**src/rtl/doodle_pkg.sv**
```systemverilog
// Shared types and screen/sprite geometry for the doodle vertical-motion path
// and the platform collision observer.
package doodle_pkg;
  localparam int Y_W           = 10;
  localparam int X_W           = 11;
  localparam int VEL_W         = 8;
  localparam int CALC_W        = 12;
  localparam int DOODLE_H      = 80;
  localparam int SCREEN_BOTTOM = 767;

  typedef enum logic [2:0] {
    IDLE    = 3'd0,
    RISING  = 3'd1,
    FALLING = 3'd2,
    DEAD    = 3'd3
  } phase_t;

  function automatic logic signed [CALC_W-1:0] sext_vel(input logic [VEL_W-1:0] v);
    return {{(CALC_W-VEL_W){v[VEL_W-1]}}, v};
  endfunction
endpackage

```
**src/rtl/doodle_collision_latch.sv**
```systemverilog
// Holds a platform hit seen between frame ticks; the newest pulse wins and a
// pulse on the tick clk itself is forwarded combinationally.
module doodle_collision_latch
  import doodle_pkg::*;
(
  input  logic           clk,
  input  logic           rst,
  input  logic           frame_tick,
  input  logic           enable,
  input  logic           collision,
  input  logic [Y_W-1:0] ground_y,
  output logic           hit,
  output logic [Y_W-1:0] hit_y
);
  logic           pend;
  logic [Y_W-1:0] pend_y;

  always_ff @(posedge clk or posedge rst) begin
    if (rst) begin
      pend   <= 1'b0;
      pend_y <= '0;
    end else if (frame_tick || !enable) begin
      pend <= 1'b0;
    end else if (collision) begin
      pend   <= 1'b1;
      pend_y <= ground_y;
    end
  end

  assign hit   = enable && (pend || collision);
  assign hit_y = (enable && collision) ? ground_y : pend_y;
endmodule

```
**src/rtl/doodle_vertical_physics.sv**
```systemverilog
// Per-frame vertical integrator and game-phase FSM for the doodle: jump,
// gravity, platform bounce, camera scroll above SCROLL_LINE and fall-off death.
module doodle_vertical_physics
  import doodle_pkg::*;
#(
  parameter int JUMP_VEL      = 20,
  parameter int GRAVITY       = 1,
  parameter int MAX_FALL      = 20,
  parameter int DOODLE_H      = doodle_pkg::DOODLE_H,
  parameter int SCROLL_LINE   = 300,
  parameter int SCREEN_BOTTOM = doodle_pkg::SCREEN_BOTTOM,
  parameter int START_Y       = 600
) (
  input  logic                    clk,
  input  logic                    rst,
  input  logic                    frame_tick,
  input  logic                    start,
  input  logic                    doodle_collision,
  input  logic [Y_W-1:0]          ground_y,
  output logic [Y_W-1:0]          doodle_y,
  output logic signed [VEL_W-1:0] velocity,
  output logic [2:0]              state,
  output logic                    bounce,
  output logic                    scroll_valid,
  output logic [Y_W-1:0]          scroll_dy,
  output logic                    game_over
);
  localparam logic signed [CALC_W-1:0] GRAV_S = CALC_W'(GRAVITY);
  localparam logic signed [CALC_W-1:0] MF_S   = CALC_W'(MAX_FALL);
  localparam logic signed [CALC_W-1:0] H_S    = CALC_W'(DOODLE_H);
  localparam logic signed [CALC_W-1:0] SL_S   = CALC_W'(SCROLL_LINE);
  localparam logic signed [CALC_W-1:0] SB_S   = CALC_W'(SCREEN_BOTTOM);
  localparam logic [Y_W-1:0]           START_V  = Y_W'(START_Y);
  localparam logic [Y_W-1:0]           SL_V     = Y_W'(SCROLL_LINE);
  localparam logic [Y_W-1:0]           SB_V     = Y_W'(SCREEN_BOTTOM);
  localparam logic [VEL_W-1:0]         LAUNCH_V = VEL_W'(-JUMP_VEL);

  phase_t                    phase;
  logic                      hit;
  logic [Y_W-1:0]            hit_y;
  logic signed [CALC_W-1:0]  y_s, v_s, ny, nv, nv_fall, land, sdy;

  doodle_collision_latch u_latch (
    .clk        (clk),
    .rst        (rst),
    .frame_tick (frame_tick),
    .enable     (phase == FALLING),
    .collision  (doodle_collision),
    .ground_y   (ground_y),
    .hit        (hit),
    .hit_y      (hit_y)
  );

  always_comb begin
    y_s     = {{(CALC_W-Y_W){1'b0}}, doodle_y};
    v_s     = sext_vel(velocity);
    ny      = y_s + v_s;
    nv      = v_s + GRAV_S;
    nv_fall = (nv > MF_S) ? MF_S : nv;
    land    = {{(CALC_W-Y_W){1'b0}}, hit_y} - H_S;
    sdy     = SL_S - ny;
  end

  always_ff @(posedge clk or posedge rst) begin
    if (rst) begin
      phase        <= IDLE;
      doodle_y     <= START_V;
      velocity     <= '0;
      bounce       <= 1'b0;
      scroll_valid <= 1'b0;
      scroll_dy    <= '0;
      game_over    <= 1'b0;
    end else begin
      bounce       <= 1'b0;
      scroll_valid <= 1'b0;
      if (frame_tick) begin
        case (phase)
          IDLE: begin
            doodle_y <= START_V;
            velocity <= '0;
            if (start) begin
              velocity <= LAUNCH_V;
              phase    <= RISING;
            end
          end
          RISING: begin
            // Anything above the scroll line is handed to the scroller instead.
            if (ny < SL_S) begin
              doodle_y     <= SL_V;
              scroll_dy    <= sdy[Y_W-1:0];
              scroll_valid <= 1'b1;
            end else if (ny > SB_S) begin
              doodle_y <= SB_V;
            end else begin
              doodle_y <= ny[Y_W-1:0];
            end
            velocity <= nv[VEL_W-1:0];
            if (!nv[CALC_W-1]) phase <= FALLING;
          end
          FALLING: begin
            if (hit) begin
              if (land < 0)         doodle_y <= '0;
              else if (land > SB_S) doodle_y <= SB_V;
              else                  doodle_y <= land[Y_W-1:0];
              velocity <= LAUNCH_V;
              bounce   <= 1'b1;
              phase    <= RISING;
            end else begin
              velocity <= nv_fall[VEL_W-1:0];
              if (ny > SB_S) begin
                doodle_y  <= SB_V;
                phase     <= DEAD;
                game_over <= 1'b1;
              end else if (ny < 0) begin
                doodle_y <= '0;
              end else begin
                doodle_y <= ny[Y_W-1:0];
              end
            end
          end
          DEAD: begin
            if (start) begin
              phase     <= IDLE;
              doodle_y  <= START_V;
              velocity  <= '0;
              game_over <= 1'b0;
            end
          end
          default: phase <= IDLE;
        endcase
      end
    end
  end

  assign state = phase;
endmodule

```
**config.mk**
```make
export PLATFORM = ihp-sg13g2
export DESIGN_NAME = doodle_vertical_physics
export DESIGN_NICKNAME = d
export VERILOG_FILES = /design/src/rtl/doodle_pkg.sv /design/src/rtl/doodle_collision_latch.sv /design/src/rtl/doodle_vertical_physics.sv
export SDC_FILE = /design/constraint.sdc
export NUM_CORES = 1
export LEC_CHECK = 0
export BUFFER_PORTS_ARGS = -buffer_cell sg13g2_buf_1
export CORE_ASPECT_RATIO = 1.25
export CORE_MARGIN = 20
export CORE_UTILIZATION = 30
export CTS_CLUSTER_DIAMETER = 120
export CTS_CLUSTER_SIZE = 7
export DETAILED_ROUTE_END_ITERATION = 8
export PLACE_DENSITY = 0.44
export SETUP_SLACK_MARGIN = 0.1
export SYNTH_ARGS = -nofsm -noshare
export SYNTH_HDL_FRONTEND = slang
export SYNTH_SLANG_ARGS = --single-unit
```
**constraint.sdc**
```tcl
create_clock -name clk -period 2.8 [get_ports clk]
set_clock_uncertainty 0.05 [all_clocks]
set_input_delay 0.14 -clock clk [delete_from_list [all_inputs] [get_ports clk]]
set_output_delay 0.14 -clock clk [all_outputs]
set_load 0.01 [all_outputs]
```
==> flow_summary_export.csv, run 1 <==
group,metric,value,unit
timing,drv_fanout,0,
layout,nets,541,
global_routing,antenna_found_initial,0,
routing,wl_metal3,6.83,mm
synthesis,synth_flop_cell,"dfrbpq_1",
synthesis,synth.distinct_cells,35,
cts,numCtsBuffers,9,
synthesis,postSynthAreaPerCell,13.5,um^2
die,dieArea,34800,um^2
routing,avgRoutedWirePerCell,30.5,um
synthesis,synth_area_leaders,"dfrbpq_1 34%, mux2_1 7.4%, a21oi_1 6.9%",
routing,drt-vias-per-instance,6.75,
worst_setup_path,critPathArrivalTime,2.44,ns
routing,wl_metal4,982,um
die,row_count,42,
die,well_tap_count,0,
outcome,outcome,"complete, no violations",
cts,clockBufferDepth,2,
timing,finalSetupViolCount,0,
global_routing,grt_max_degree,9,
die,initial_core_util,31.0,%
job,max-cap-violations,0,
routing,wl,16.1,mm
worst_setup_path,cp_max_fo,8,
cts,cts.clk_slew.worst_paths,0.04,ns
routing,route.vias.total,3565,
worst_setup_path,end_kind,"register",
pwr,leakagePower,0.877,uW
cts,post-cts-setup-buffers,0,
timing,setup-tns-final,0,ns
routing,dr.pass1.iters,4,
pwr,peakVddDrop,9.34,mV
min_path,hold_path_class,"input pin to register",
synthesis,synthCells,475,
timing,grt_setup_unrepaired,"false",
layout,stdcell_area,6850,um^2
timing,final.min_clock_period,2.43,ns
global_routing,grt_usage,6.41,%
worst_setup_path,critPathRequiredTime,2.81,ns
die,io_pins,49,
global_routing,first_global_vias,3671,
worst_setup_path,critPathMaxStageDelay,0.27,ns
synthesis,yosys.area.top_type,"dfrbpq_1",
layout,area_growth,6.73,%
cts,clkSinkCount,44,
timing,fmaxAchievable,411,MHz
die,die_x,171,um
worst_setup_path,crit_family,"compound AO/OA/AOI/OAI gates",
cts,postCtsHoldBufs,0,
min_path,holdPathStages,2,
die,core,20700,um^2
cts,cts-root-buf,"buf_8",
worst_setup_path,cpMostUsedCell,"buf_1",
timing,tightest_slew,0.414,ns
cts,clock_latency,0.18,ns
die,die_y,204,um
cts,cts_tree,"done",
synthesis,synth_top_area_share,33.6,%
worst_setup_path,path_depth,12,
layout,drive_above_1_share,2.84,%
placed_design,hpwl,13.0,mm
layout,diodes,0,
cts,h-tree-depth,3,
routing,drc,0,
timing,drv_slew,0,
routing,wl_metal2,8.31,mm
cts,cts_resized,0,
worst_setup_path,reg2reg_depth,12,
worst_setup_path,worstSetupPathType,"register to register",
placed_design,place.port_buffers,47,
worst_setup_path,cpMaxStageDelayCell,"a221oi_1",
placed_design,placed_area,6620,um^2
routing,drt.antenna.violating_nets,0,
worst_setup_path,path_buf_inv,3,
synthesis,synth_nets,490,
global_routing,grt_pass1_wl,24.9,mm
timing,hold_viol_final,0,
routing,drtIter0Drc,220,
timing,fin_crit_sh,86.9,%
placed_design,routabilityCongestion,0.490,
pwr,p_per_area,581,nW/um^2
synthesis,ys_warn_count,1,
timing,slew_headroom,83.5,%
pwr,finalPower,3980,uW
worst_setup_path,cp-start-kind,"register",
global_routing,grt-ovfl-total,0,
synthesis,yosysSeqAreaShare,33.6,%
synthesis,ys_ff_latch,44,
synthesis,syn-cell-area,6420,um^2
worst_setup_path,cp_cell_sequence,"buf_1 -> nor2_2 -> o21ai_1 -> a21o_1 -> nand4_1 -> buf_1 -> a21oi_1 -> a221oi_1 -> nand2_2 -> nor3_2 -> buf_1 -> mux2_1",
-- cell usage in the layout, fill, tap and decap left out, types with 3 or more instances in the layout --
master and n:
xnor2_1 15, a22oi_1 16, xor2_1 5, or2_1 3
buf_8 9, buf_1 78, o21ai_1 43, a21o_1 13
dfrbpq_1 44, nor3_1 15, nand4_1 10, mux2_1 26
nor2_1 46, and2_1 6, nor4_1 6, a21oi_1 49
nand3_1 19, inv_1 25, nand2_1 50, nor2b_1 7
a221oi_1 10, or3_1 6, nand2b_1 13
-- layout make-up --
type	count	area (um^2)
clock buffer	9	212
clock inverter	4	21.8
fill	1448	13900
inverter	21	114
multi-input combinational	370	3760
sequential	44	2160
tie	1	7.26
timing repair buffer	79	575
-- sequential cells by signal, summed over array words and instances, names as in the netlist --
register / flops
state: 2
game_over: 1
u_latch.pend_y: 10
doodle_y: 10
velocity: 8
bounce: 1
scroll_valid: 1
scroll_dy: 10
u_latch.pend: 1
-- worst register-to-register path, delay by kind of cell, from the launching register on --
| family | cells | stage delay [ns] |
|---|---|---|
| AOI/OAI and AO/OA | 4 | 0.77 |
| and+or+nand+nor | 4 | 0.54 |
| buffers and inverters | 3 | 0.52 |
| DFF | 1 | 0.22 |
| muxes | 1 | 0.21 |
-- worst paths after layout --
path	from	end	slack (ns)
setup / recovery	velocity[1]$_DFFE_PP0P_	scroll_dy[3]$_DFFE_PP0P_	0.37
min in group asynchronous	rst	bounce$_DFF_PP0_	0.13
setup reg to reg	velocity[1]$_DFFE_PP0P_	scroll_dy[3]$_DFFE_PP0P_	0.37
hold reg to reg	scroll_dy[9]$_DFFE_PP0P_	scroll_dy[9]$_DFFE_PP0P_	0.23
hold / removal	ground_y[7]	u_latch.pend_y[7]$_DFFE_PP0P_	0.11
max in group asynchronous	rst	doodle_y[0]$_DFFE_PP0P_	1.80
-- cell usage after synthesis (3+ instances only) --
library cell / instances
buf_1: 28
inv_1: 21
nand3_1: 19
a21o_1: 13
or2_1: 3
nor2_1: 46
o21ai_1: 43
a221oi_1: 10
xor2_1: 5
buf_4: 3
nand2b_1: 13
nor3_1: 15
a22oi_1: 16
nand2_1: 50
buf_2: 4
nor4_1: 6
buf_8: 4
nor2b_1: 7
mux2_1: 26
dfrbpq_1: 44
nand4_1: 10
or3_1: 6
a21oi_1: 49
and2_1: 6
xnor2_1: 15
-- metal layers --
layer | GRT usage (%) | share of wire, % | vias to the layer above
Metal4 | 0.387 | 6.1 | 0
Metal2 | 16.4 | 52 | 1662
Metal5 | 0 | 0 | -
Metal3 | 9.63 | 42 | 102
Metal1 | - | - | 1801
-- report_power, final --
group          switching, uW  internal (uW)  total, uW
logic                   1330            829       2160
clock network            190            241        432
registers                167           1220       1390
total                   1690           2290       3980
-- through the flow --
stage,cells,worst slack (ns),hold WS [ns],util [%]
2_1_floorplan,475,0.839,0.219,-
3_3_place_gp,515,0.440,0.219,31.9
3_5_place_dp,515,0.363,0.217,31.9
4_1_cts,528,0.347,0.0980,33.0
5_1_grt,528,0.130,0.101,33.0
6_report,528,0.367,0.113,33.0
-- cell families after synthesis --
| kind of cell | Yosys count | synth area share, % |
|---|---|---|
| muxes | 26 | 7.35 |
| other | 1 | 0.113 |
| and+or+nand+nor | 192 | 26.0 |
| buffers and inverters | 60 | 7.66 |
| AOI/OAI and AO/OA | 132 | 20.8 |
| DFF | 44 | 33.6 |
| xor gates and xnor gates | 20 | 4.52 |
(Power assumes the default switching activity.)
==> run 2: changes to the inputs <==
- PLACE_DENSITY: 0.44 -> unset
==> flow_summary_export.csv, run 2 (synthesis gave the netlist of run 1 again) <==
group,metric,value,unit
global_routing,use_metal4,0.335,%
worst_setup_path,cp_max_fo,8,
global_routing,grt_pass1_wl,23.4,mm
timing,grt_setup_unrepaired,"false",
timing,tightest_slew,0.460,ns
placed_design,hpwl,12.2,mm
routing,drtIter0Drc,231,
timing,whs,0.116,ns
global_routing,grt-busiest-layer,"Metal2",
routing,drc,0,
cts,numCtsBuffers,9,
job,max-cap-violations,0,
pwr,p_per_area,582,nW/um^2
worst_setup_path,cp-start-kind,"register",
layout,final_cell_mix,"76 x buf_1, 50 x nand2_1, 49 x a21oi_1",
cts,clkSinkCount,44,
die,die_x,171,um
worst_setup_path,path_buf_inv,1,
global_routing,antenna_found_initial,0,
layout,area_growth,6.36,%
routing,wl,15.2,mm
global_routing,grt_util_metal2,15.4,%
timing,fin_crit_sh,85.0,%
timing,final.min_clock_period,2.38,ns
pwr,leakagePower,0.890,uW
cts,cts-root-buf,"buf_8",
routing,wl_metal4,1.33,mm
layout,fillers,1403,
placed_design,place.port_buffers,47,
die,io_pins,49,
timing,hold_viol_final,0,
cts,clock_latency,0.18,ns
placed_design,routabilityCongestion,0.504,
cts,clockBufferDepth,2,
cts,cts_tree,"done",
cts,postCtsHoldBufs,0,
cts,cts_resized,0,
routing,dr.pass1.iters,5,
die,well_tap_count,0,
layout,nets,538,
routing,drt-vias-per-instance,7.03,
global_routing,first_global_vias,3536,
timing,fmaxAchievable,420,MHz
worst_setup_path,crit_family,"compound AO/OA/AOI/OAI gates",
routing,wl_metal3,6.36,mm
die,initial_core_util,31.0,%
timing,finalSetupViolCount,0,
die,dieArea,34800,um^2
cts,post-cts-setup-buffers,0,
global_routing,grt_max_degree,9,
worst_setup_path,worstSetupPathType,"register to register",
global_routing,use_metal3,8.66,%
cts,cts.clk_slew.worst_paths,0.03,ns
outcome,outcome,"complete, no violations",
worst_setup_path,critPathMaxStageDelay,0.30,ns
die,core,20700,um^2
timing,setup-tns-final,0,ns
min_path,hold_path_class,"input pin to register",
routing,drt.antenna.violating_nets,0,
worst_setup_path,critPathArrivalTime,2.39,ns
pwr,peakVddDrop,3.96,mV
routing,route.vias.total,3692,
timing,slew_headroom,81.6,%
routing,wl_metal2,7.49,mm
global_routing,grt-ovfl-total,0,
layout,top_regs,"doodle_y x10, scroll_dy x10, u_latch.pend_y x10",
worst_setup_path,critPathRequiredTime,2.81,ns
timing,drv_slew,0,
layout,final_common_cell,"buf_1",
worst_setup_path,cp_cell_sequence,"a22oi_1 -> o21ai_1 -> a21o_1 -> nand4_1 -> nand3_1 -> a221oi_1 -> nand2_2 -> nor3_2 -> buf_1 -> mux2_1",
die,row_count,42,
layout,drive_above_1_share,2.67,%
global_routing,grt_usage,5.92,%
cts,h-tree-depth,3,
die,die_y,204,um
worst_setup_path,end_kind,"register",
routing,avgRoutedWirePerCell,29.0,um
layout,diodes,0,
worst_setup_path,cpMaxStageDelayCell,"a221oi_1",
timing,drv_fanout,0,
## run 2: cell count changes in the layout (fill, tap and decap cells not counted), sizes merged
| cell | delta |
|---|---|
| buf | -3 |
## run 2: area by class of cell
| class | instances | area (um^2) | share of cell area, % |
|---|---|---|---|
| clock buffers | 9 | 212 | 3.11 |
| tie cells | 1 | 7.26 | 0.106 |
| multi-input cells | 370 | 3760 | 55.1 |
| inverters | 21 | 114 | 1.67 |
| flip-flops and latches | 44 | 2160 | 31.6 |
| clock inverters | 4 | 21.8 | 0.319 |
| repair buffers | 76 | 552 | 8.08 |
## run 2: metrics by stage
stage / util, % / cell area, um^2 / cells / worst slack (ns) / total power, uW
2_1_floorplan: - / 6420 / 475 / 0.839 / 3040
3_3_place_gp: 31.8 / 6590 / 512 / 0.503 / 3500
3_5_place_dp: 31.8 / 6590 / 512 / 0.436 / 3540
4_1_cts: 32.9 / 6830 / 525 / 0.438 / 3980
5_1_grt: 32.9 / 6830 / 525 / 0.218 / 4270
6_report: 32.9 / 6830 / 525 / 0.420 / 3980
## run 2: metal layers
layer,part of all wire [%],vias to the layer above
Metal3,42,174
Metal1,-,1794
Metal4,8.7,8
Metal5,0.24,-
Metal2,49,1716
## run 2: worst register-to-register path, stage by stage, from the launching register on
cell      delay [ns]
dfrbpq_1        0.23
a22oi_1         0.21
o21ai_1         0.21
a21o_1          0.22
nand4_1         0.13
nand3_1         0.13
a221oi_1        0.30
nand2_2         0.15
nor3_2          0.20
buf_1           0.24
mux2_1          0.21
## run 2: path summary, 6_finish.rpt
check	from	cells past startpoint	end	slack [ns]
min in group asynchronous	rst	2	u_latch.pend_y[1]$_DFFE_PP0P_	0.20
max in group asynchronous	rst	5	doodle_y[4]$_DFFE_PP1P_	1.70
worst max register to register	doodle_y[1]$_DFFE_PP0P_	10	scroll_dy[4]$_DFFE_PP0P_	0.42
worst min register to register	scroll_dy[9]$_DFFE_PP0P_	1	scroll_dy[9]$_DFFE_PP0P_	0.22
worst min-delay path	ground_y[1]	2	u_latch.pend_y[1]$_DFFE_PP0P_	0.12
worst max-delay path	doodle_y[1]$_DFFE_PP0P_	10	scroll_dy[4]$_DFFE_PP0P_	0.42
## run 2: power by group
part           total, uW  internal, uW  switching [uW]
clock network        417           241             176
logic               2160           827            1340
registers           1400          1220             177
total               3980          2290            1690
==> run 3: changes to the inputs <==
- clock period: 2.8 -> 2.4 ns (I/O delays scaled with it)
==> flow_summary_export.csv, run 3 (synthesis gave the netlist of run 1 again) <==
group,metric,value,unit
outcome,outcome,"complete, no violations",
routing,wl_metal2,7.74,mm
die,die_y,204,um
cts,numCtsBuffers,9,
routing,drt-vias-per-instance,6.87,
layout,drive_above_1_share,3.16,%
timing,setup-tns-final,0,ns
cts,cts.clk_slew.worst_paths,0.04,ns
placed_design,hpwl,12.3,mm
global_routing,grt-ovfl-total,0,
routing,drtIter0Drc,230,
die,dieArea,34800,um^2
routing,route.vias.total,3696,
placed_design,place.port_buffers,47,
min_path,hold_path_class,"input pin to register",
worst_setup_path,critPathArrivalTime,2.19,ns
worst_setup_path,cp-start-kind,"register",
die,io_pins,49,
cts,clockBufferDepth,2,
cts,cts_tree,"done",
routing,wl_metal3,6.26,mm
worst_setup_path,worstSetupPathType,"register to register",
timing,drv_slew,0,
cts,h-tree-depth,3,
timing,hold_viol_final,0,
pwr,p_per_area,679,nW/um^2
layout,nets,551,
placed_design,routabilityCongestion,0.510,
routing,dr.max_layer_used,"Metal5",
timing,tightest_slew,0.502,ns
die,row_count,42,
cts,postCtsHoldBufs,0,
worst_setup_path,cp_cell_sequence,"a22oi_1 -> o21ai_1 -> buf_2 -> a21o_1 -> nand4_1 -> buf_1 -> a21oi_1 -> nor4_2 -> nor2_1 -> nor3_2 -> buf_1 -> buf_1 -> mux2_1",
global_routing,antenna_found_initial,0,
timing,finalSetupViolCount,0,
pwr,peakVddDrop,12.8,mV
die,core,20700,um^2
routing,wl,15.3,mm
layout,post-route-util,33.5,%
worst_setup_path,cp_max_fo,7,
layout,final_common_cell,"buf_1",
layout,area_growth,8.14,%
cts,clkSinkCount,44,
pwr,leakagePower,0.882,uW
global_routing,grt_max_degree,9,
layout,top_regs,"doodle_y x10, scroll_dy x10, u_latch.pend_y x10",
die,die_x,171,um
worst_setup_path,cpMostUsedCell,"buf_1",
timing,final.min_clock_period,2.18,ns
global_routing,grt_usage,5.98,%
timing,fmaxAchievable,458,MHz
job,max-cap-violations,0,
routing,wl_metal4,1.28,mm
timing,slew_headroom,80.0,%
routing,dr.pass1.iters,5,
worst_setup_path,critPathRequiredTime,2.41,ns
layout,diodes,0,
routing,drt.antenna.violating_nets,0,
worst_setup_path,cpMaxStageDelayCell,"dfrbpq_1",
timing,fin_crit_sh,91.0,%
worst_setup_path,crit_family,"compound AO/OA/AOI/OAI gates",
cts,cts-root-buf,"buf_8",
layout,fillers,1401,
worst_setup_path,critPathMaxStageDelay,0.23,ns
timing,grt_setup_unrepaired,"false",
cts,clock_latency,0.18,ns
layout,final_cell_mix,"87 x buf_1, 50 x nand2_1, 49 x a21oi_1",
worst_setup_path,end_kind,"register",
global_routing,first_global_vias,3565,
worst_setup_path,path_buf_inv,4,
die,well_tap_count,0,
routing,avgRoutedWirePerCell,28.5,um
routing,drc,0,
die,initial_core_util,31.0,%
global_routing,grt_pass1_wl,23.5,mm
timing,drv_fanout,0,
[run 3: worst register-to-register path, stage by stage, from the launching register on]
cell and delay (ns):
dfrbpq_1 0.23, a22oi_1 0.19, o21ai_1 0.12, buf_2 0.11
a21o_1 0.18, nand4_1 0.09, buf_1 0.16, a21oi_1 0.11
nor4_2 0.19, nor2_1 0.10, nor3_2 0.16, buf_1 0.13
buf_1 0.09, mux2_1 0.15
[run 3: path summary, 6_finish.rpt]
kind / start / to / slack [ns] / depth (start not counted)
setup / recovery: doodle_y[1]$_DFFE_PP0P_ / scroll_dy[7]$_DFFE_PP0P_ / 0.22 / 13
setup reg to reg: doodle_y[1]$_DFFE_PP0P_ / scroll_dy[7]$_DFFE_PP0P_ / 0.22 / 13
max in group asynchronous: rst / doodle_y[5]$_DFFE_PP0P_ / 1.50 / 4
hold reg to reg: scroll_dy[9]$_DFFE_PP0P_ / scroll_dy[9]$_DFFE_PP0P_ / 0.23 / 1
min in group asynchronous: rst / u_latch.pend_y[2]$_DFFE_PP0P_ / 0.21 / 2
hold / removal: ground_y[2] / u_latch.pend_y[2]$_DFFE_PP0P_ / 0.1 / 2
[run 3: layout make-up]
| class | instances | area [um^2] | area share, % |
|---|---|---|---|
| multi-input combinational | 370 | 3770 | 54.4 |
| sequential | 44 | 2160 | 31.1 |
| timing repair buffer | 89 | 655 | 9.44 |
| clock buffer | 9 | 212 | 3.06 |
| inverter | 21 | 114 | 1.65 |
| clock inverter | 4 | 21.8 | 0.314 |
| tie | 1 | 7.26 | 0.105 |
[run 3: routing by layer]
layer,global-route usage (%),up-vias
Metal2,15.6,1692
Metal3,8.58,172
Metal5,0,-
Metal4,0.477,2
Metal1,-,1830
[run 3: metrics by stage]
stage	setup slack, ns	total power, uW	instance area [um^2]	instances	hold WS (ns)
6_report	0.217	4710	6940	538	0.0958
5_1_grt	0.0747	5080	6940	538	0.0897
4_1_cts	0.106	4680	6860	530	0.0883
3_5_place_dp	0.0548	4160	6630	517	0.221
3_3_place_gp	0.161	4110	6630	517	0.220
2_1_floorplan	0.439	3550	6420	475	0.199
[run 3: where the power goes]
group          internal [uW]  switching [uW]  total (uW)
registers               1420             183        1600
clock network            281             211         492
logic                   1010            1610        2620
[run 3: timing repair]
action / 4_1_cts / 5_1_grt
setup buffers: 0 / 8
setup endpoints to repair: 7 / 17
gates resized for setup: 1 / 2
endpoints found under the hold margin: 0 / 0
pin swaps: 0 / 4
